The PDK used here is IHP SG13G2 with a modified .lib file: the timing, capacitance and power values were changed, while the .lef, .gds and wire RC files are unchanged. All results below are for the modified .lib, and differ from what the original PDK gives.

<file path="src/rtl/id_stage_if.sv">
// id_stage_if: signal bundle around the instruction-decode stage.
//   Fetch side   : in_valid, in_ready, in_instr, flush
//   Register file: rf_a1, rf_a2 (read addresses), rf_rd1, rf_rd2 (read data)
//   Writeback    : wb_valid, wb_dest
//   Execute side : out_valid, out_ready, out_opa, out_opb, out_imm,
//                  out_aluop, out_use_imm, out_mem_rd, out_mem_wr,
//                  out_branch, out_reg_wr, out_dest
//   With ILLEGAL_OP_EN defined: out_illegal, err_sticky
// Modports: slave = the decode stage itself, master = surrounding pipeline.
interface id_stage_if #(
  parameter int unsigned DW = 16,
  parameter int unsigned AW = 3
);
  logic          in_valid;
  logic          in_ready;
  logic [DW-1:0] in_instr;
  logic          flush;

  logic [AW-1:0] rf_a1;
  logic [AW-1:0] rf_a2;
  logic [DW-1:0] rf_rd1;
  logic [DW-1:0] rf_rd2;

  logic          wb_valid;
  logic [AW-1:0] wb_dest;

  logic          out_valid;
  logic          out_ready;
  logic [DW-1:0] out_opa;
  logic [DW-1:0] out_opb;
  logic [DW-1:0] out_imm;
  logic [2:0]    out_aluop;
  logic          out_use_imm;
  logic          out_mem_rd;
  logic          out_mem_wr;
  logic          out_branch;
  logic          out_reg_wr;
  logic [AW-1:0] out_dest;
`ifdef ILLEGAL_OP_EN
  logic          out_illegal;
  logic          err_sticky;
`endif

  modport slave (
    input  in_valid, in_instr, flush,
    input  rf_rd1, rf_rd2,
    input  wb_valid, wb_dest,
    input  out_ready,
    output in_ready,
    output rf_a1, rf_a2,
    output out_valid, out_opa, out_opb, out_imm, out_aluop, out_use_imm,
    output out_mem_rd, out_mem_wr, out_branch, out_reg_wr, out_dest
`ifdef ILLEGAL_OP_EN
    , output out_illegal, err_sticky
`endif
  );

  modport master (
    output in_valid, in_instr, flush,
    output rf_rd1, rf_rd2,
    output wb_valid, wb_dest,
    output out_ready,
    input  in_ready,
    input  rf_a1, rf_a2,
    input  out_valid, out_opa, out_opb, out_imm, out_aluop, out_use_imm,
    input  out_mem_rd, out_mem_wr, out_branch, out_reg_wr, out_dest
`ifdef ILLEGAL_OP_EN
    , input out_illegal, err_sticky
`endif
  );
endinterface

</file>
<file path="src/rtl/id_stage.sv">
// id_stage: instruction-decode pipeline stage in front of an 8x16 register
// file. Decodes a 16-bit instruction, drives the register file read
// addresses combinationally, captures operands/immediate/controls into the
// ID/EX register and hands it to execute over a valid/ready handshake.
// A busy-bit scoreboard of in-flight destinations stalls read-after-write
// hazards.
//
// Ports:
//   clk  - clock, all state on posedge
//   rst  - synchronous active-high reset
//   bus  - id_stage_if.slave (fetch, register file, writeback, execute)
//
// Instruction: op[15:12] ra[11:9] rb[8:6] rc[5:3] imm6[5:0]
//
// Optional build macro ILLEGAL_OP_EN: adds out_illegal (opcodes 9-15) and
// err_sticky (set on accepting an illegal op, cleared only by rst).
module id_stage #(
  parameter int unsigned DW   = 16,
  parameter int unsigned AW   = 3,
  parameter int unsigned NREG = 8
) (
  input logic       clk,
  input logic       rst,
  id_stage_if.slave bus
);

  typedef enum logic [3:0] {
    OP_ADD  = 4'd0,
    OP_SUB  = 4'd1,
    OP_AND  = 4'd2,
    OP_OR   = 4'd3,
    OP_ADDI = 4'd4,
    OP_LW   = 4'd5,
    OP_SW   = 4'd6,
    OP_BEQ  = 4'd7
  } opcode_e;

  typedef enum logic [2:0] {
    ALU_ADD = 3'd0,
    ALU_SUB = 3'd1,
    ALU_AND = 3'd2,
    ALU_OR  = 3'd3
  } alu_e;

  typedef struct packed {
    logic [DW-1:0] opa;
    logic [DW-1:0] opb;
    logic [DW-1:0] imm;
    logic [2:0]    aluop;
    logic          use_imm;
    logic          mem_rd;
    logic          mem_wr;
    logic          branch;
    logic          reg_wr;
    logic [AW-1:0] dest;
`ifdef ILLEGAL_OP_EN
    logic          illegal;
`endif
  } idex_t;

  // ---------------------------------------------------------------- decode
  logic [3:0]    op;
  logic [AW-1:0] ra, rb, rc;
  logic          use1, use2, src2_is_ra, wr_op;
  idex_t         dec;

  assign op = bus.in_instr[15:12];
  assign ra = bus.in_instr[11:9];
  assign rb = bus.in_instr[8:6];
  assign rc = bus.in_instr[5:3];

  always_comb begin
    use1       = 1'b0;
    use2       = 1'b0;
    src2_is_ra = 1'b0;
    wr_op      = 1'b0;
    dec        = '0;
    case (op)
      OP_ADD:  begin use1 = 1'b1; use2 = 1'b1; wr_op = 1'b1; dec.aluop = ALU_ADD; end
      OP_SUB:  begin use1 = 1'b1; use2 = 1'b1; wr_op = 1'b1; dec.aluop = ALU_SUB; end
      OP_AND:  begin use1 = 1'b1; use2 = 1'b1; wr_op = 1'b1; dec.aluop = ALU_AND; end
      OP_OR:   begin use1 = 1'b1; use2 = 1'b1; wr_op = 1'b1; dec.aluop = ALU_OR;  end
      OP_ADDI: begin
        use1 = 1'b1; wr_op = 1'b1; dec.use_imm = 1'b1; dec.aluop = ALU_ADD;
      end
      OP_LW: begin
        use1 = 1'b1; wr_op = 1'b1; dec.use_imm = 1'b1; dec.mem_rd = 1'b1;
        dec.aluop = ALU_ADD;
      end
      OP_SW: begin
        use1 = 1'b1; use2 = 1'b1; src2_is_ra = 1'b1; dec.mem_wr = 1'b1;
        dec.aluop = ALU_ADD;
      end
      // Branch compares by subtraction in execute.
      OP_BEQ: begin
        use1 = 1'b1; use2 = 1'b1; src2_is_ra = 1'b1; dec.branch = 1'b1;
        dec.aluop = ALU_SUB;
      end
      default: ;
    endcase
    dec.opa    = bus.rf_rd1;
    dec.opb    = bus.rf_rd2;
    dec.imm    = {{(DW-6){bus.in_instr[5]}}, bus.in_instr[5:0]};
    // r0 is hard zero: a write to it is dropped at decode.
    dec.reg_wr = wr_op && (ra != '0);
    dec.dest   = dec.reg_wr ? ra : '0;
`ifdef ILLEGAL_OP_EN
    dec.illegal = (op > 4'd8);
`endif
  end

  // Read addresses follow in_instr regardless of in_valid.
  assign bus.rf_a1 = rb;
  assign bus.rf_a2 = src2_is_ra ? ra : rc;

  // ------------------------------------------------------------ state regs
  idex_t            idex_q, idex_d;
  logic             valid_q, valid_d;
  logic [NREG-1:0]  busy_q, busy_d;

  // ---------------------------------------------------------------- hazard
  logic haz1, haz2, hazard, accept, out_fire;

  // A source is clear when its pending write commits this cycle: the register
  // file writes on negedge, so rf_rd* is valid before the capturing posedge.
  always_comb begin
    haz1 = use1 && (bus.rf_a1 != '0) &&
           ((busy_q[bus.rf_a1] && !(bus.wb_valid && (bus.wb_dest == bus.rf_a1))) ||
            (valid_q && idex_q.reg_wr && (idex_q.dest == bus.rf_a1)));
    haz2 = use2 && (bus.rf_a2 != '0) &&
           ((busy_q[bus.rf_a2] && !(bus.wb_valid && (bus.wb_dest == bus.rf_a2))) ||
            (valid_q && idex_q.reg_wr && (idex_q.dest == bus.rf_a2)));
    hazard = haz1 || haz2;
  end

  assign bus.in_ready = !rst && !bus.flush && !hazard && (!valid_q || bus.out_ready);
  assign accept       = bus.in_valid && bus.in_ready;
  // A flushed entry is killed, so it never counts as handed to execute.
  assign out_fire     = valid_q && bus.out_ready && !bus.flush;

  // ------------------------------------------------------------ scoreboard
  always_comb begin
    busy_d = busy_q;
    if (bus.wb_valid) busy_d[bus.wb_dest] = 1'b0;
    // Applied after the clear so a same-cycle set wins.
    if (out_fire && idex_q.reg_wr) busy_d[idex_q.dest] = 1'b1;
    busy_d[0] = 1'b0;
  end

  // -------------------------------------------------------------- ID/EX reg
  always_comb begin
    valid_d = valid_q;
    idex_d  = idex_q;
    if (bus.flush) begin
      valid_d = 1'b0;
    end else if (accept) begin
      valid_d = 1'b1;
      idex_d  = dec;
    end else if (bus.out_ready) begin
      valid_d = 1'b0;
    end
  end

  always_ff @(posedge clk) begin
    if (rst) begin
      valid_q <= 1'b0;
      idex_q  <= '0;
      busy_q  <= '0;
    end else begin
      valid_q <= valid_d;
      idex_q  <= idex_d;
      busy_q  <= busy_d;
    end
  end

`ifdef ILLEGAL_OP_EN
  logic err_q, err_d;

  assign err_d = err_q || (accept && dec.illegal);

  always_ff @(posedge clk) begin
    if (rst) err_q <= 1'b0;
    else     err_q <= err_d;
  end

  assign bus.out_illegal = idex_q.illegal;
  assign bus.err_sticky  = err_q;
`endif

  // ---------------------------------------------------------------- outputs
  assign bus.out_valid   = valid_q;
  assign bus.out_opa     = idex_q.opa;
  assign bus.out_opb     = idex_q.opb;
  assign bus.out_imm     = idex_q.imm;
  assign bus.out_aluop   = idex_q.aluop;
  assign bus.out_use_imm = idex_q.use_imm;
  assign bus.out_mem_rd  = idex_q.mem_rd;
  assign bus.out_mem_wr  = idex_q.mem_wr;
  assign bus.out_branch  = idex_q.branch;
  assign bus.out_reg_wr  = idex_q.reg_wr;
  assign bus.out_dest    = idex_q.dest;

endmodule

</file>
<file path="src/flat_wrapper.sv">
// flat-port wrapper written by rule: the top's interface ports become plain ports
module id_stage_flat 
#(
  parameter int unsigned DW   = 16,
  parameter int unsigned AW   = 3,
  parameter int unsigned NREG = 8
)
  (clk, rst, bus_in_valid, bus_in_instr, bus_flush, bus_rf_rd1, bus_rf_rd2, bus_wb_valid, bus_wb_dest, bus_out_ready, bus_in_ready, bus_rf_a1, bus_rf_a2, bus_out_valid, bus_out_opa, bus_out_opb, bus_out_imm, bus_out_aluop, bus_out_use_imm, bus_out_mem_rd, bus_out_mem_wr, bus_out_branch, bus_out_reg_wr, bus_out_dest);
  id_stage_if #(.DW(DW), .AW(AW)) bus_i ();
  input logic clk;
  input logic rst;
  input wire logic [$bits(bus_i.in_valid)-1:0] bus_in_valid;
  input wire logic [$bits(bus_i.in_instr)-1:0] bus_in_instr;
  input wire logic [$bits(bus_i.flush)-1:0] bus_flush;
  input wire logic [$bits(bus_i.rf_rd1)-1:0] bus_rf_rd1;
  input wire logic [$bits(bus_i.rf_rd2)-1:0] bus_rf_rd2;
  input wire logic [$bits(bus_i.wb_valid)-1:0] bus_wb_valid;
  input wire logic [$bits(bus_i.wb_dest)-1:0] bus_wb_dest;
  input wire logic [$bits(bus_i.out_ready)-1:0] bus_out_ready;
  output wire logic [$bits(bus_i.in_ready)-1:0] bus_in_ready;
  output wire logic [$bits(bus_i.rf_a1)-1:0] bus_rf_a1;
  output wire logic [$bits(bus_i.rf_a2)-1:0] bus_rf_a2;
  output wire logic [$bits(bus_i.out_valid)-1:0] bus_out_valid;
  output wire logic [$bits(bus_i.out_opa)-1:0] bus_out_opa;
  output wire logic [$bits(bus_i.out_opb)-1:0] bus_out_opb;
  output wire logic [$bits(bus_i.out_imm)-1:0] bus_out_imm;
  output wire logic [$bits(bus_i.out_aluop)-1:0] bus_out_aluop;
  output wire logic [$bits(bus_i.out_use_imm)-1:0] bus_out_use_imm;
  output wire logic [$bits(bus_i.out_mem_rd)-1:0] bus_out_mem_rd;
  output wire logic [$bits(bus_i.out_mem_wr)-1:0] bus_out_mem_wr;
  output wire logic [$bits(bus_i.out_branch)-1:0] bus_out_branch;
  output wire logic [$bits(bus_i.out_reg_wr)-1:0] bus_out_reg_wr;
  output wire logic [$bits(bus_i.out_dest)-1:0] bus_out_dest;
  assign bus_i.in_valid = bus_in_valid;
  assign bus_i.in_instr = bus_in_instr;
  assign bus_i.flush = bus_flush;
  assign bus_i.rf_rd1 = bus_rf_rd1;
  assign bus_i.rf_rd2 = bus_rf_rd2;
  assign bus_i.wb_valid = bus_wb_valid;
  assign bus_i.wb_dest = bus_wb_dest;
  assign bus_i.out_ready = bus_out_ready;
  assign bus_in_ready = bus_i.in_ready;
  assign bus_rf_a1 = bus_i.rf_a1;
  assign bus_rf_a2 = bus_i.rf_a2;
  assign bus_out_valid = bus_i.out_valid;
  assign bus_out_opa = bus_i.out_opa;
  assign bus_out_opb = bus_i.out_opb;
  assign bus_out_imm = bus_i.out_imm;
  assign bus_out_aluop = bus_i.out_aluop;
  assign bus_out_use_imm = bus_i.out_use_imm;
  assign bus_out_mem_rd = bus_i.out_mem_rd;
  assign bus_out_mem_wr = bus_i.out_mem_wr;
  assign bus_out_branch = bus_i.out_branch;
  assign bus_out_reg_wr = bus_i.out_reg_wr;
  assign bus_out_dest = bus_i.out_dest;
  id_stage #(.DW(DW), .AW(AW), .NREG(NREG)) u_core (.clk(clk), .rst(rst), .bus(bus_i));
endmodule
</file>
<file path="config.mk">
export PLATFORM = ihp-sg13g2
export DESIGN_NAME = id_stage_flat
export DESIGN_NICKNAME = d
export VERILOG_FILES = /design/src/rtl/id_stage_if.sv /design/src/rtl/id_stage.sv /design/src/flat_wrapper.sv
export SDC_FILE = /design/constraint.sdc
export NUM_CORES = 1
export LEC_CHECK = 0
export BUFFER_PORTS_ARGS = -buffer_cell sg13g2_buf_4
export CAP_MARGIN = 20
export CORE_MARGIN = 30
export CORE_UTILIZATION = 52
export CTS_CLUSTER_SIZE = 5
export DETAILED_ROUTE_END_ITERATION = 7
export GPL_TIMING_DRIVEN = 0
export HOLD_SLACK_MARGIN = 0.08
export LIB_FILES = /design/modified/sg13g2_stdcell_typ_1p20V_25C.lib
export PLACE_DENSITY = 0.82
export SLEW_MARGIN = 30
export SYNTH_ARGS = -nofsm -noshare
export SYNTH_HDL_FRONTEND = slang
export SYNTH_SLANG_ARGS = --single-unit
</file>
<file path="constraint.sdc">
create_clock -name clk -period 2.4 [get_ports clk]
set_clock_uncertainty 0.2 [all_clocks]
set_input_delay 0.48 -clock clk [delete_from_list [all_inputs] [get_ports clk]]
set_output_delay 0.48 -clock clk [all_outputs]
set_load 0.05 [all_outputs]
</file>
<file path="ihp-sg13g2_excerpts/config.mk">
# Excerpt of ihp-sg13g2/config.mk
# The design's config.mk overrides what is set with ?=.
export DONT_USE_CELLS += \
sg13g2_lgcp_1 \
sg13g2_sighold \
sg13g2_slgcp_1 \
sg13g2_dfrbp_2
export IO_PLACER_V ?= Metal2
export IO_PLACER_H ?= Metal3
export CORE_MARGIN ?= 17.5
export PLACE_DENSITY ?= 0.65
export MIN_ROUTING_LAYER    ?= Metal2
export MAX_ROUTING_LAYER    ?= Metal5
</file>
<file path="ihp-sg13g2_excerpts/tech.lef">
# Excerpt of ihp-sg13g2/lef/sg13g2_tech.lef
LAYER Metal1
  TYPE ROUTING ;
  DIRECTION HORIZONTAL ;
  PITCH 0.42 ;
  WIDTH 0.16 ;
END Metal1
LAYER Metal2
  TYPE ROUTING ;
  DIRECTION VERTICAL ;
  PITCH 0.48 ;
  WIDTH 0.20 ;
END Metal2
LAYER Metal3
  TYPE ROUTING ;
  DIRECTION HORIZONTAL ;
  PITCH 0.42 ;
  WIDTH 0.20 ;
END Metal3
LAYER Metal4
  TYPE ROUTING ;
  DIRECTION VERTICAL ;
  PITCH 0.48 ;
  WIDTH 0.20 ;
END Metal4
LAYER Metal5
  TYPE ROUTING ;
  DIRECTION HORIZONTAL ;
  PITCH 0.42 ;
  WIDTH 0.20 ;
END Metal5
# Excerpt of ihp-sg13g2/lef/sg13g2_stdcell.lef
SITE CoreSite
  CLASS CORE ;
  SIZE 0.48 BY 3.78 ;
END CoreSite
</file>
<file path="ihp-sg13g2_excerpts/setRC.tcl">
# Excerpt of ihp-sg13g2/setRC.tcl
# Resistance in kohm and capacitance in pF, per um of wire. Final timing uses extracted values instead.
set_layer_rc -layer Metal2 -resistance 2.53519E-03 -capacitance 1.69121E-04
set_layer_rc -layer Metal3 -resistance 1.54329E-03 -capacitance 1.82832E-04
set_layer_rc -layer Metal4 -resistance 6.31424E-04 -capacitance 1.66454E-04
set_layer_rc -layer Metal5 -resistance 6.84051E-04 -capacitance 8.57431E-05
set_wire_rc -signal -resistance 2.07259E-03 -capacitance 1.73072E-04
set_wire_rc -clock -resistance 2.48603E-03 -capacitance 1.44812E-04
</file>
<file path="ihp-sg13g2_excerpts/modified/cells.lib">
/* modified .lib (not the original values) */
/* An excerpt, not the whole library; the values are the modified ones that the flow read. Cells:
   for some kinds of gate, the type with the most instances after synthesis of run 1. It also covers
   part of the worst setup path after synthesis of run 1. Some of that path's arcs have their delay
   table, with only the index points near the path's slews and loads. Of an arc's conditions, only
   those that set its delay on the path are kept. The other tables are samples, cut to their first
   index points. Everything else is left out. */
/* /design/modified/sg13g2_stdcell_typ_1p20V_25C.lib (modified) */
library (sg13g2_stdcell_typ_1p20V_25C) {
  delay_model : table_lookup;
  capacitive_load_unit (1,pf);
  leakage_power_unit : "1pW";
  time_unit : "1ns";
  voltage_unit : "1V";
  nom_voltage : 1.2;
  power_lut_template (POWER_7x7ds1) {
    variable_1 : input_transition_time;
    variable_2 : total_output_net_capacitance;
  }
  lu_table_template (TIMING_DELAY_7x7ds1) {
    variable_1 : input_net_transition;
    variable_2 : total_output_net_capacitance;
  }
  power_lut_template (passive_POWER_7x1ds1) {
    variable_1 : input_transition_time;
  }
  cell (sg13g2_a21oi_1) {
    area : 9.072;
    cell_leakage_power : 138.517;
    pin (Y) {
      direction : "output";
      function : "!((A1*A2)+B1)";
    }
    pin (A1) {
      direction : "input";
      capacitance : 0.00437018;
    }
    pin (A2) {
      direction : "input";
      capacitance : 0.00442176;
    }
    pin (B1) {
      direction : "input";
      capacitance : 0.00417352;
    }
  }
  cell (sg13g2_a221oi_1) {
    area : 14.5152;
    pin (Y) {
      direction : "output";
      function : "!((A1*A2)+(B1*B2)+C1)";
      timing () {
        related_pin : "A2";
        timing_sense : negative_unate;
        timing_type : combinational;
        when : "(A1 * B1 * !B2 * !C1)";
        cell_rise (TIMING_DELAY_7x7ds1) {
          index_1 ("0.0186, 0.0966");
          index_2 ("0.001, 0.0234");
          values ( \
            "0.0688002, 0.184602", \
            "0.086355, 0.202886" \
          );
        }
      }
    }
    pin (A1) {
      direction : "input";
      capacitance : 0.0043015;
    }
    pin (A2) {
      direction : "input";
      capacitance : 0.00435358;
    }
    pin (B1) {
      direction : "input";
      capacitance : 0.00424057;
    }
    pin (B2) {
      direction : "input";
      capacitance : 0.00437986;
    }
    pin (C1) {
      direction : "input";
      capacitance : 0.00414106;
    }
  }
  cell (sg13g2_and2_1) {
    area : 9.072;
    cell_leakage_power : 126.601;
    pin (X) {
      direction : "output";
      function : "(A*B)";
      timing () {
        related_pin : "A";
        timing_sense : positive_unate;
        timing_type : combinational;
        cell_rise (TIMING_DELAY_7x7ds1) {
          index_1 ("0.0186, 0.0966");
          index_2 ("0.001, 0.0234");
          values ( \
            "0.0424304, 0.0864525", \
            "0.0630318, 0.107677" \
          );
        }
      }
    }
    pin (A) {
      direction : "input";
      capacitance : 0.00320363;
    }
    pin (B) {
      direction : "input";
      capacitance : 0.00319551;
    }
  }
  cell (sg13g2_buf_1) {
    area : 7.2576;
    cell_leakage_power : 82.7377;
    pin (X) {
      direction : "output";
      function : "A";
    }
    pin (A) {
      direction : "input";
      capacitance : 0.00251236;
    }
  }
  cell (sg13g2_buf_4) {
    area : 14.5152;
    pin (X) {
      direction : "output";
      function : "A";
      timing () {
        related_pin : "A";
        timing_sense : positive_unate;
        timing_type : combinational;
        cell_fall (TIMING_DELAY_7x7ds1) {
          index_1 ("0.0186, 0.0966, 0.174");
          index_2 ("0.001, 0.0936");
          values ( \
            "0.057449, 0.116514", \
            "0.0918575, 0.151851", \
            "0.114563, 0.176475" \
          );
        }
      }
    }
    pin (A) {
      direction : "input";
      capacitance : 0.00410939;
    }
  }
  cell (sg13g2_dfrbpq_1) {
    area : 48.9888;
    cell_leakage_power : 418.623;
    pin (Q) {
      direction : "output";
      function : "IQ";
      timing () {
        related_pin : "CLK";
        timing_sense : non_unate;
        timing_type : rising_edge;
        cell_rise (TIMING_DELAY_7x7ds1) {
          index_1 ("0.0186, 0.0966, 0.174");
          index_2 ("0.001, 0.0234");
          values ( \
            "0.142244, 0.201616", \
            "0.176434, 0.236329", \
            "0.199792, 0.259578" \
          );
        }
      }
    }
    pin (CLK) {
      direction : "input";
      capacitance : 0.00387755;
      internal_power () {
        rise_power (passive_POWER_7x1ds1) {
          index_1 ("0.0186, 0.0966, 0.174");
          values ( \
            "0.0177853, 0.0171634, 0.0172059" \
          );
        }
      }
    }
    pin (D) {
      direction : "input";
      capacitance : 0.00198747;
    }
    pin (RESET_B) {
      direction : "input";
      capacitance : 0.00712132;
    }
    ff (IQ,IQN) {
      clear : "RESET_B'";
      clocked_on : "CLK";
      next_state : "D";
    }
  }
  cell (sg13g2_inv_1) {
    area : 5.4432;
    cell_leakage_power : 73.0837;
    pin (Y) {
      direction : "output";
      function : "!(A)";
      timing () {
        related_pin : "A";
        timing_sense : negative_unate;
        timing_type : combinational;
        cell_rise (TIMING_DELAY_7x7ds1) {
          index_1 ("0.0186, 0.0966, 0.174");
          index_2 ("0.001, 0.0234");
          values ( \
            "0.0185082, 0.0764072", \
            "0.0358501, 0.114641", \
            "0.0445134, 0.144927" \
          );
        }
      }
    }
    pin (A) {
      direction : "input";
      capacitance : 0.00332624;
    }
  }
  cell (sg13g2_mux2_1) {
    area : 18.144;
    cell_leakage_power : 229.095;
    pin (X) {
      direction : "output";
      function : "(!S*A0)+(S*A1)";
      internal_power () {
        related_pin : "S";
        rise_power (POWER_7x7ds1) {
          index_1 ("0.0186, 0.0966");
          index_2 ("0.001, 0.0234");
          values ( \
            "0.0147951, 0.0154155", \
            "0.0146463, 0.0152352" \
          );
        }
      }
    }
    pin (A0) {
      direction : "input";
      capacitance : 0.00369813;
    }
    pin (A1) {
      direction : "input";
      capacitance : 0.00383653;
    }
    pin (S) {
      direction : "input";
      capacitance : 0.00671691;
    }
  }
  cell (sg13g2_mux2_2) {
    area : 19.9584;
    pin (X) {
      direction : "output";
      function : "(!S*A0)+(S*A1)";
      timing () {
        related_pin : "S";
        timing_sense : negative_unate;
        timing_type : combinational;
        when : "(A0 * !A1)";
        cell_rise (TIMING_DELAY_7x7ds1) {
          index_1 ("0.0186, 0.0966");
          index_2 ("0.0468, 0.078");
          values ( \
            "0.207339, 0.251858", \
            "0.241175, 0.285741" \
          );
        }
      }
    }
    pin (A0) {
      direction : "input";
      capacitance : 0.00368687;
    }
    pin (A1) {
      direction : "input";
      capacitance : 0.00382411;
    }
    pin (S) {
      direction : "input";
      capacitance : 0.0067061;
    }
  }
  cell (sg13g2_nand2_1) {
    area : 7.2576;
    cell_leakage_power : 122.681;
    pin (Y) {
      direction : "output";
      function : "!(A*B)";
    }
    pin (A) {
      direction : "input";
      capacitance : 0.00357855;
    }
    pin (B) {
      direction : "input";
      capacitance : 0.00369287;
    }
  }
  cell (sg13g2_nand3b_1) {
    area : 12.7008;
    pin (Y) {
      direction : "output";
      function : "!(!A_N*B*C)";
      timing () {
        related_pin : "A_N";
        timing_sense : positive_unate;
        timing_type : combinational;
        cell_fall (TIMING_DELAY_7x7ds1) {
          index_1 ("0.0186, 0.0966");
          index_2 ("0.001, 0.0234, 0.039");
          values ( \
            "0.060157, 0.169105, 0.242829", \
            "0.0850901, 0.194053, 0.267988" \
          );
        }
      }
    }
    pin (A_N) {
      direction : "input";
      capacitance : 0.00275597;
    }
    pin (B) {
      direction : "input";
      capacitance : 0.00368663;
    }
    pin (C) {
      direction : "input";
      capacitance : 0.0037074;
    }
  }
  cell (sg13g2_nor2b_1) {
    area : 9.072;
    cell_leakage_power : 141.981;
    pin (Y) {
      direction : "output";
      function : "!(A+!B_N)";
      timing () {
        related_pin : "B_N";
        timing_sense : positive_unate;
        timing_type : combinational;
        cell_rise (TIMING_DELAY_7x7ds1) {
          index_1 ("0.0186, 0.0966, 0.174");
          index_2 ("0.0234, 0.039, 0.0648");
          values ( \
            "0.172719, 0.249045, 0.375158", \
            "0.201437, 0.277998, 0.404238", \
            "0.219917, 0.296449, 0.422781" \
          );
        }
      }
      internal_power () {
        related_pin : "B_N";
        rise_power (POWER_7x7ds1) {
          index_1 ("0.0186, 0.0966, 0.174");
          index_2 ("0.001, 0.0234");
          values ( \
            "0.00523901, 0.00543984", \
            "0.00511938, 0.00537644", \
            "0.00507934, 0.00531545" \
          );
        }
      }
    }
    pin (A) {
      direction : "input";
      capacitance : 0.00429752;
    }
    pin (B_N) {
      direction : "input";
      capacitance : 0.00333092;
    }
  }
  cell (sg13g2_o21ai_1) {
    area : 9.072;
    cell_leakage_power : 151.968;
    pin (Y) {
      direction : "output";
      function : "!((A1+A2)*B1)";
      timing () {
        related_pin : "A1";
        timing_sense : negative_unate;
        timing_type : combinational;
        cell_rise (TIMING_DELAY_7x7ds1) {
          index_1 ("0.0186, 0.0966, 0.174");
          index_2 ("0.001, 0.0234");
          values ( \
            "0.0394365, 0.13194", \
            "0.0562555, 0.151059", \
            "0.0671916, 0.167421" \
          );
        }
      }
    }
    pin (A1) {
      direction : "input";
      capacitance : 0.00337155;
    }
    pin (A2) {
      direction : "input";
      capacitance : 0.0033406;
    }
    pin (B1) {
      direction : "input";
      capacitance : 0.00320963;
    }
  }
  cell (sg13g2_or2_1) {
    area : 9.072;
    cell_leakage_power : 179.236;
    pin (X) {
      direction : "output";
      function : "(A+B)";
      timing () {
        related_pin : "A";
        timing_sense : positive_unate;
        timing_type : combinational;
        cell_rise (TIMING_DELAY_7x7ds1) {
          index_1 ("0.0186, 0.0966");
          index_2 ("0.001, 0.0234, 0.039");
          values ( \
            "0.037202, 0.0807451, 0.109411", \
            "0.0617301, 0.105618, 0.134319" \
          );
        }
      }
    }
    pin (A) {
      direction : "input";
      capacitance : 0.00306125;
    }
    pin (B) {
      direction : "input";
      capacitance : 0.00284843;
    }
  }
  cell (sg13g2_tiehi) {
    area : 7.2576;
    cell_leakage_power : 43.5496;
    pin (L_HI) {
      direction : "output";
      function : "1";
    }
  }
  cell (sg13g2_xnor2_1) {
    area : 14.5152;
    cell_leakage_power : 264.883;
    pin (Y) {
      direction : "output";
      function : "!(A^B)";
    }
    pin (A) {
      direction : "input";
      capacitance : 0.0059591;
    }
    pin (B) {
      direction : "input";
      capacitance : 0.00539361;
    }
  }
  cell (sg13g2_xor2_1) {
    area : 14.5152;
    pin (X) {
      direction : "output";
      function : "(A^B)";
      timing () {
        related_pin : "B";
        timing_sense : positive_unate;
        timing_type : combinational;
        when : "!A";
        cell_rise (TIMING_DELAY_7x7ds1) {
          index_1 ("0.0966, 0.174");
          index_2 ("0.001, 0.0234, 0.039");
          values ( \
            "0.11467, 0.255783, 0.352576", \
            "0.137665, 0.27886, 0.375641" \
          );
        }
      }
    }
    pin (A) {
      direction : "input";
      capacitance : 0.00608999;
    }
    pin (B) {
      direction : "input";
      capacitance : 0.00544375;
    }
  }
}
</file>
The following results are with the modified .lib, not the original.
The excerpt's cells in the synthesized netlist of run 1:

Cells by type
* mux2_1: count 57, area of all instances 1034.2 um^2
* nor2b_1: count 57, area of all instances 517.1 um^2
* dfrbpq_1: count 56, area of all instances 2743.4 um^2
* buf_1: count 27, area of all instances 196.0 um^2
* o21ai_1: count 15, area of all instances 136.1 um^2
* a21oi_1: count 12, area of all instances 108.9 um^2
* nand2_1: count 10, area of all instances 72.6 um^2
* inv_1: count 9, area of all instances 49.0 um^2
* and2_1: count 6, area of all instances 54.4 um^2
* or2_1: count 5, area of all instances 45.4 um^2
* xnor2_1: count 4, area of all instances 58.1 um^2
* a221oi_1: count 3, area of all instances 43.5 um^2
* nand3b_1: count 3, area of all instances 38.1 um^2
* mux2_2: count 2, area of all instances 39.9 um^2
* buf_4: count 2, area of all instances 29.0 um^2
* xor2_1: count 2, area of all instances 29.0 um^2
* tiehi: count 1, area of all instances 7.3 um^2
* types not in the excerpt (16): count 49, area of all instances 658.5 um^2
* total: count 320, area of all instances 5860.4 um^2

Worst setup path after synthesis of run 1, arc by arc:

OpenSTA, ideal clock, no wires.

* kind: input port to output port
* input arrival: 0.4800 ns

Arc by arc
* buf_8: timing arc A to X, edge in and out fall to fall, input slew 0.0000 ns, load 0.0310 pF, arc delay 0.0595 ns
* nand3b_1: timing arc A_N to Y, edge in and out fall to fall, input slew 0.0244 ns, load 0.0039 pF, arc delay 0.0763 ns
* buf_4: timing arc A to X, edge in and out fall to fall, input slew 0.0477 ns, load 0.0305 pF, arc delay 0.0892 ns
* mux2_2: timing arc S to X, edge in and out fall to rise, input slew 0.0356 ns, load 0.0623 pF, arc delay 0.2368 ns
* xor2_1: timing arc B to X, edge in and out rise to rise, input slew 0.1430 ns, load 0.0044 pF, arc delay 0.1498 ns
* nor4_1: timing arc C to Y, edge in and out rise to fall, input slew 0.0798 ns, load 0.0043 pF, arc delay 0.0529 ns
* a221oi_1: timing arc A2 to Y, edge in and out fall to rise, input slew 0.0335 ns, load 0.0072 pF, arc delay 0.1042 ns
* nor2b_1: timing arc B_N to Y, edge in and out rise to rise, input slew 0.0921 ns, load 0.0500 pF, arc delay 0.3301 ns

* arrival: 1.5789 ns
* data required time: 1.7200 ns
* setup slack: 0.1411 ns

The following results are with the modified .lib, not the original.
==> results of run 1 <==
==> logic make-up after synthesis <==
| kind of cell | count (synthesis) |
|---|---|
| AOI/OAI and AO/OA | 35 |
| xor gates and xnor gates | 6 |
| muxes | 61 |
| other | 2 |
| DFF | 56 |
| and+or+nand+nor | 115 |
| buffers and inverters | 45 |
==> synth_stat cells, types with 2 or more instances <==
| library cell | n | area (sq um) |
|---|---|---|
| a21o_1 | 2 | 25.4 |
| a21oi_1 | 12 | 109 |
| a221oi_1 | 3 | 43.5 |
| a22oi_1 | 3 | 32.5 |
| and2_1 | 6 | 54.4 |
| buf_1 | 27 | 196 |
| buf_16 | 2 | 90.7 |
| buf_4 | 2 | 29.0 |
| buf_8 | 5 | 118 |
| dfrbpq_1 | 56 | 2740 |
| inv_1 | 9 | 49.0 |
| mux2_1 | 57 | 1030 |
| mux2_2 | 2 | 39.9 |
| mux4_1 | 2 | 76.2 |
| nand2_1 | 10 | 72.6 |
| nand2b_1 | 7 | 63.5 |
| nand3_1 | 3 | 27.2 |
| nand3b_1 | 3 | 38.1 |
| nor2_1 | 12 | 87.1 |
| nor2b_1 | 57 | 517 |
| nor3_1 | 6 | 54.4 |
| o21ai_1 | 15 | 136 |
| or2_1 | 5 | 45.4 |
| xnor2_1 | 4 | 58.1 |
| xor2_1 | 2 | 29.0 |
==> cell type report <==
type | count | area share [%]
inverters | 9 | 0.597
tie cells | 57 | 5.04
repair buffers | 133 | 22.1
multi-input cells | 217 | 31.9
clock buffers | 9 | 1.59
plain buffers | 36 | 5.29
flip-flops and latches | 56 | 33.4
==> layer usage <==
layer	track usage, %	vias up
Metal5	0	-
Metal2	18.1	1197
Metal4	0.128	2
Metal1	-	1452
Metal3	10.7	58
==> per-stage QoR <==
stage               instances  cell area [sq um]  util, %  worst slack [ns]  hold WS, ns
finish                    517               8200     73.4             0.130       0.0827
global route              517               8200     73.4            0.0608       0.0965
CTS                       517               8200     73.4            0.0732       0.0815
detailed placement        508               8070     72.2            -0.410       0.0681
global placement          491               7940     71.1             0.257       0.0592
floorplan                 375               6260        -             0.141       0.0430
==> worst max-delay path, delay by kind of cell <==
| kind | cells | cell delay [ns] |
|---|---|---|
| compound gates | 2 | 0.16 |
| mux | 2 | 0.42 |
| simple gates | 2 | 0.18 |
| buf+inv | 9 | 0.94 |
==> how the worst max path moves through the flow <==
stage | endpoint | slack (ns) | cells past startpoint
CTS | u_core.bus.out_dest[0]$_SDFFE_PP0P_ | 0.07 | 15
global route | u_core.bus.out_dest[0]$_SDFFE_PP0P_ | 0.06 | 15
finish | u_core.bus.out_dest[0]$_SDFFE_PP0P_ | 0.13 | 15
global placement | bus_in_ready | 0.26 | 9
detailed placement | u_core.bus.out_dest[1]$_SDFFE_PP0P_ | -0.41 | 15
floorplan | bus_in_ready | 0.14 | 8
==> registers in the layout, summed over array words and instances, names as in the netlist <==
name and flops:
u_core.bus.out_opa 16, u_core.bus.out_opb 16, u_core.busy_q 7, u_core.bus.out_imm 6, u_core.bus.out_dest 3, u_core.bus.out_aluop 2, u_core.bus.out_branch 1, u_core.bus.out_mem_rd 1
u_core.bus.out_mem_wr 1, u_core.bus.out_reg_wr 1, u_core.bus.out_use_imm 1, u_core.bus.out_valid 1
==> power breakdown <==
part	switching (uW)	total (uW)	internal [uW]
Clock	230	385	155
Sequential	14.1	2110	2100
Combinational	207	425	218
==> what timing repair did <==
| action | CTS | global route |
|---|---|---|
| endpoints found under the hold margin | 0 | 0 |
| gates resized for setup | 2 | 1 |
| setup endpoints to repair | 8 | 5 |
==> reports/metrics.yaml, run 1 <==
path_cells: "buf_4 -> nand3b_1 -> buf_4 -> buf_4 -> buf_2 -> mux4_1 -> o21ai_1 -> a221oi_1 -> nand3b_1 -> buf_8 -> buf_16 -> buf_2 -> buf_16 -> buf_2 -> mux2_1"
drtIter0Drc: 121
cts_buffers: 9
final_common_cell: "buf_4"
crit_start: "bus_in_instr[13]"
cts_tree: "built"
syn_to_final_growth_pct: 40.0
layout_common_cells: "buf_4 (127), mux2_1 (57), nor2b_1 (57)"
hold_depth: 2
synth_seq_cells: 56
slew_violations: 0
n_antenna_cell: 0
path_clk_slew_ns: 0.05
wl_um: 14100
top_layer: "Metal5"
wl_per_cell_um: 27.3
worstMarginPinSlew_ns: 0.260
first_global_vias: 2964
setup_tns_ns: 0
dr_total_vias: 2709
start_util_pct: 52.4
yosys.area_share.simple_pct: 17.7
fanout_violations: 0
clk_latency_ns: 0.22
wl_metal3_um: 6070
min-delay-start: "u_core.busy_q[3]$_SDFF_PP0_"
crit_slowest_cell: "mux4_1"
wl_metal2_um: 7750
yosysUniqueCellTypes: 33
clock_sinks: 56
clockBufferDepth: 2
final_antenna_net_count: 0
ys_seq_area_share_pct: 46.8
setup_viol: 0
antenna_found_initial: 0
grt_pass1_wl_um: 21600
critical_path_arrival_ns: 2.19
hpwl_um: 12100
worst_path_largest_cell_delay_ns: 0.22
core_sq_mm: 0.0112
num_tap_cells: 0
placementRows: 28
die-area_sq_mm: 0.0276
drc: 0
power.total_uw: 2920
end_kind: "register"
grt_max_degree: 9
synthMuxAreaShare_pct: 19.6
maxCapViolCount: 0
final_net_count: 576
reg2regPathDepth: 12
drtPass1Iterations: 4
pin_count: 124
hold_path_class: "reg2reg"
track_usage_pct: 7.01
die_w_um: 166
synth.avg_cell_area_sq_um: 18.3
clockRootBuffer: "buf_4"
syn_inst: 320
start_kind: "primary input"
holdPathEnd: "u_core.busy_q[3]$_SDFF_PP0_"
post-cts-setup-buffers: 0
die_h_um: 166
slew_headroom_pct: 89.6
regArea_sq_mm: 0.00274
drive_gt1_share_pct: 26.9
metal4WireLength_um: 313
p_leak_uw: 0.196
required_ns: 2.32
synth_comb_area_leader: "multiplexers"
vdd_drop_max_v: 0.00368
r2r-start: "u_core.bus.out_dest[1]$_SDFFE_PP0P_"
ff2ff_setup_slack_ns: 0.41
path_class: "in2reg"
yosys_warnings: 1
status: "complete, no violations"
io_buffers: 116
clock.fmax_ghz: 0.441
htreeDepth: 3
vias_per_cell: 5.24
place.gp.congestion: 0.570
ys.flop_type: "dfrbpq_1"
grt_setup_unrepaired: "no"
syn_area_sq_mm: 0.00586
multiInputGateArea_sq_mm: 0.00262
crit_fanout: 8
min_period_ns: 2.27
fillers: 539
period_share_pct: 94.6
postCtsHoldBufs: 0
pwr_density_cell_mw_per_mm2: 356
synth-xor-area-share_pct: 1.49
rr_endpoint: "u_core.bus.out_dest[0]$_SDFFE_PP0P_"
synth-compound-area-share_pct: 5.91
gr-total-overflow: 0
hold_viol_final: 0
(Power assumes the default switching activity.)
==> inputs of run 2 (changes only) <==
- MAX_ROUTING_LAYER: default -> Metal4
The following results are with the modified .lib, not the original.
==> run 2 against run 1 <==
Against the previous run: combinational power is essentially flat; sequential share of layout area stayed put; sequential power hardly changed; setup slack improved by 0.0042 ns; largest power group unchanged; wire length down 0.15%; core utilization is the same; critical path type unchanged; die area is the same.
==> reports/metrics.yaml, run 2 (synthesis results as in run 1) <==
ff2ff_setup_slack_ns: 0.41  # about the same
path_buf_inv: 9  # unchanged
wl_per_cell_um: 27.3  # -0.15%
pin_count: 124  # unchanged
clockRootBuffer: "buf_4"
rr_endpoint: "u_core.bus.out_dest[0]$_SDFFE_PP0P_"
place_ws_ns: -0.410  # unchanged
final_common_cell: "buf_4"
start_util_pct: 52.4  # unchanged
io_buffers: 116  # unchanged
crit_fanout: 8  # unchanged
path_clk_slew_ns: 0.05  # about the same
crit_slowest_cell: "mux4_1"
first_global_vias: 2980  # +0.54%
die-area_sq_mm: 0.0276  # unchanged
slew_violations: 0  # unchanged
layout_common_cells: "buf_4 (127), mux2_1 (57), nor2b_1 (57)"
postCtsHoldBufs: 0  # unchanged
instances_no_fill: 517  # unchanged
crit_family: "buffers and inverters"
gr-total-overflow: 0  # unchanged
r2r-start: "u_core.bus.out_dest[1]$_SDFFE_PP0P_"
min_period_ns: 2.27  # -0.00421 ns
grt_pass1_wl_um: 21600  # +0.13%
hold_path_class: "reg2reg"
clock.fmax_ghz: 0.441  # +0.19%
antenna_found_initial: 0  # unchanged
start_kind: "primary input"
timing.final.ws_setup_ns: 0.135  # +0.00421 ns
holdPathEnd: "u_core.busy_q[2]$_SDFF_PP0_"
hold_viol_final: 0  # unchanged
wl_um: 14100  # -0.15%
status: "complete, no violations"
critical_path_arrival_ns: 2.18  # about the same
reg2regPathDepth: 12  # unchanged
die_h_um: 166  # unchanged
cts_resized: 2  # unchanged
cts_tree: "built"
track_usage_pct: 9.73  # +2.7 points
cts_buffers: 9  # unchanged
path_cells: "buf_4 -> nand3b_1 -> buf_4 -> buf_4 -> buf_2 -> mux4_1 -> o21ai_1 -> a221oi_1 -> nand3b_1 -> buf_8 -> buf_16 -> buf_2 -> buf_16 -> buf_2 -> mux2_1"
clockBufferDepth: 2  # unchanged
min-delay-start: "u_core.busy_q[2]$_SDFF_PP0_"
placementRows: 28  # unchanged
hpwl_um: 12100  # unchanged
htreeDepth: 3  # unchanged
drtPass1Iterations: 4  # unchanged
required_ns: 2.32  # about the same
drtIter0Drc: 127  # +5.0%
fillers: 539  # unchanged
num_tap_cells: 0  # unchanged
multiInputGateArea_sq_mm: 0.00262  # unchanged
final_net_count: 576  # unchanged
regArea_sq_mm: 0.00274  # unchanged
end_kind: "register"
pwr_density_cell_mw_per_mm2: 356  # about the same
drc: 0  # unchanged
setup_viol: 0  # unchanged
clock_sinks: 56  # unchanged
place_inst: 508  # unchanged
p_leak_uw: 0.196  # unchanged
final_antenna_net_count: 0  # unchanged
dr_total_vias: 2660  # -1.8%
vias_per_cell: 5.15  # -1.8%
syn_to_final_growth_pct: 40.0  # unchanged
period_share_pct: 94.4  # -0.18 points
slew_headroom_pct: 89.7  # about the same
path_class: "in2reg"
maxCapViolCount: 0  # unchanged
n_antenna_cell: 0  # unchanged
post-cts-setup-buffers: 0  # unchanged
setup_tns_ns: 0  # unchanged
fanout_violations: 0  # unchanged
worst_path_largest_cell_delay_ns: 0.22  # about the same
worstMarginPinSlew_ns: 0.258  # -0.00204 ns
hold_ws_ns: 0.0818  # -0.000841 ns
die_w_um: 166  # unchanged
drive_gt1_share_pct: 26.9  # unchanged
grt_setup_unrepaired: "no"
grt_max_degree: 9  # unchanged
place.gp.congestion: 0.712  # +25%
vdd_drop_max_v: 0.00368  # about the same
hold_depth: 2  # unchanged
core_sq_mm: 0.0112  # unchanged
clk_latency_ns: 0.22  # about the same
## run 2: power breakdown
part           total (uW)  switching [uW]  internal (uW)
sequential           2110            14.2           2100
combinational         426             208            218
clock                 387             232            155
## run 2: per-layer routing
| metal | track usage [%] | wire length (um) | vias to the layer above | part of all wire, % |
|---|---|---|---|---|
| Metal1 | - | - | 1450 | - |
| Metal2 | 18.2 | 7770 | 1171 | 55 |
| Metal3 | 10.6 | 6110 | 39 | 43 |
| Metal4 | 0.0959 | 246 | 0 | 1.7 |
| Metal5 | - | 0 | - | 0 |
## run 2: per-stage QoR
stage	util, %	total power, uW	cell area (sq um)
global route	73.4	2990	8200
global placement	71.1	2560	7940
CTS	73.4	2940	8200
detailed placement	72.2	2570	8070
floorplan	-	2410	6260
finish	73.4	2920	8200
## run 2: worst max path at each step
stage,startpoint,endpoint,slack (ns),depth (start not counted)
after global routing,bus_in_instr[13],u_core.bus.out_dest[0]$_SDFFE_PP0P_,0.06,15
after CTS,bus_in_instr[13],u_core.bus.out_dest[0]$_SDFFE_PP0P_,0.07,15
after detailed placement,bus_in_instr[13],u_core.bus.out_dest[1]$_SDFFE_PP0P_,-0.41,15
after global placement,bus_in_instr[13],bus_in_ready,0.26,9
final,bus_in_instr[13],u_core.bus.out_dest[0]$_SDFFE_PP0P_,0.13,15
after floorplan,bus_in_instr[15],bus_in_ready,0.14,8
## run 2: layout make-up
type,count,area share [%]
flip-flops and latches,56,33.4
repair buffers,133,22.1
tie cells,57,5.04
clock buffers,9,1.59
inverters,9,0.597
plain buffers,36,5.29
multi-input cells,217,31.9
## run 2: tightest hold or removal path, stage by stage (launching register included)
cell and delay (ns):
dfrbpq_1 0.19, o21ai_1 0.03, a21oi_1 0.03
==> inputs of run 3 (changes only) <==
- clock period: 2.4 -> 2.65 ns (I/O delays scaled with it)
The following results are with the modified .lib, not the original.
==> run 3 against run 2 <==
Against the previous run: critical path depth unchanged; power down 9.4%; setup slack better by 0.016 ns; worst hold slack worse by 0.0022 ns; first-iteration DRC count down 4.7%; die area unchanged; global-route usage unchanged.
==> reports/metrics.yaml, run 3 (synthesis results as in run 1) <==
r2r-start: "u_core.bus.out_dest[1]$_SDFFE_PP0P_"
die_w_um: 166  # unchanged
grt_setup_unrepaired: "no"
required_ns: 2.57  # +0.25 ns
placementRows: 28  # unchanged
hold_ws_ns: 0.0797  # -0.00216 ns
critical_path_arrival_ns: 2.42  # +0.24 ns
vias_per_cell: 5.15  # +0.15%
design_area_sq_mm: 0.00820  # about the same
postCtsHoldBufs: 0  # unchanged
metal4WireLength_um: 197  # -20%
syn_to_final_growth_pct: 39.9  # about the same
htreeDepth: 3  # unchanged
drc: 0  # unchanged
p_leak_uw: 0.196  # +0.11%
wl_per_cell_um: 27.3  # +0.11%
post-cts-setup-buffers: 0  # unchanged
drtPass1Iterations: 4  # unchanged
drtIter0Drc: 121  # -4.7%
layout_common_cells: "buf_4 (127), mux2_1 (57), nor2b_1 (57)"
io_buffers: 116  # unchanged
pwr_density_cell_mw_per_mm2: 323  # -9.4%
core_sq_mm: 0.0112  # unchanged
final_net_count: 576  # unchanged
status: "complete, no violations"
wl_metal2_um: 7820  # +0.75%
period_share_pct: 94.3
gr-total-overflow: 0  # unchanged
hpwl_um: 12100  # unchanged
final_antenna_net_count: 0  # unchanged
hold_path_class: "reg2reg"
path_class: "in2reg"
cts_buffers: 9  # unchanged
clockRootBuffer: "buf_4"
track_usage_pct: 9.73  # unchanged
min_period_ns: 2.50
clock_sinks: 56  # unchanged
multiInputGateArea_sq_mm: 0.00262  # unchanged
antenna_found_initial: 0  # unchanged
n_antenna_cell: 0  # unchanged
place.gp.congestion: 0.712  # unchanged
fillers: 538  # -0.19%
first_global_vias: 2980  # unchanged
fanout_violations: 0  # unchanged
hold_viol_final: 0  # unchanged
setup_viol: 0  # unchanged
slew_headroom_pct: 89.2  # -0.51 points
path_clk_slew_ns: 0.05  # about the same
crit_start: "bus_in_instr[13]"
crit_fanout: 8  # unchanged
num_tap_cells: 0  # unchanged
clock.fmax_ghz: 0.400
drive_gt1_share_pct: 26.5  # -0.39 points
wl_metal3_um: 6110  # about the same
vdd_drop_max_v: 0.00333  # -9.4%
start_util_pct: 52.4  # unchanged
maxCapViolCount: 0  # unchanged
dr_total_vias: 2664  # +0.15%
pin_count: 124  # unchanged
cts_tree: "built"
slew_violations: 0  # unchanged
final_common_cell: "buf_4"
end_kind: "register"
clockBufferDepth: 2  # unchanged
wl_um: 14100  # +0.11%
die-area_sq_mm: 0.0276  # unchanged
start_kind: "primary input"
clk_latency_ns: 0.22  # about the same
die_h_um: 166  # unchanged
ff2ff_setup_slack_ns: 0.54  # +0.13 ns
worstMarginPinSlew_ns: 0.270  # +0.0127 ns
grt_max_degree: 9  # unchanged
placedInstanceArea_sq_mm: 0.00807  # unchanged
min-delay-start: "u_core.busy_q[2]$_SDFF_PP0_"
grt_pass1_wl_um: 21600  # unchanged
regArea_sq_mm: 0.00274  # unchanged
==> run 3: where the power goes <==
part           internal [uW]  switching (uW)
registers               1900            12.9
logic                    197             188
clock network            140             210
==> run 3: per-stage QoR <==
stage	setup WS [ns]	total power, uW	utilization, %	instances	TNS, ns
3_5_place_dp	-0.210	2330	72.2	508	-1.65
3_3_place_gp	0.407	2320	71.1	491	0
5_1_grt	0.0709	2710	73.4	517	0
2_1_floorplan	0.291	2180	-	375	0
4_1_cts	0.0270	2660	73.3	517	0
6_report	0.151	2650	73.4	517	0
==> run 3: path summary, 6_finish.rpt <==
path / endpoint / depth (start not counted)
max: u_core.bus.out_dest[0]$_SDFFE_PP0P_ / 15
min reg2reg: u_core.busy_q[2]$_SDFF_PP0_ / 2
max reg2reg: u_core.bus.out_dest[0]$_SDFFE_PP0P_ / 12
min: u_core.busy_q[2]$_SDFF_PP0_ / 2
==> run 3: what timing repair did <==
item / 4_1_cts / 5_1_grt
endpoints found under the setup margin: 0 / 8
gates resized for setup: 0 / 1
endpoints found under the hold margin: 0 / 0
==> run 3: layout make-up <==
| type | instances | share of cell area [%] |
|---|---|---|
| buffer | 36 | 5.29 |
| clock buffer | 9 | 1.59 |
| inverter | 9 | 0.597 |
| multi-input combinational | 217 | 32.0 |
| sequential | 56 | 33.5 |
| tie | 57 | 5.05 |
| timing repair buffer | 133 | 22.1 |
==> run 3: routing by layer <==
| layer | part of all wire (%) | up-vias | GRT usage [%] |
|---|---|---|---|
| Metal1 | - | 1451 | - |
| Metal2 | 55 | 1180 | 18.2 |
| Metal3 | 43 | 33 | 10.6 |
| Metal4 | 1.4 | 0 | 0.0959 |
| Metal5 | 0 | - | - |
==> run 3: critical path, stage by stage <==
cell and delay [ns]:
buf_4 0.08, nand3b_1 0.07, buf_4 0.10, buf_4 0.08, buf_1 0.17, mux4_1 0.25
o21ai_1 0.04, a221oi_1 0.12, nand3b_1 0.10, buf_8 0.08, buf_16 0.06, buf_2 0.16
buf_16 0.11, buf_1 0.23, mux2_1 0.23
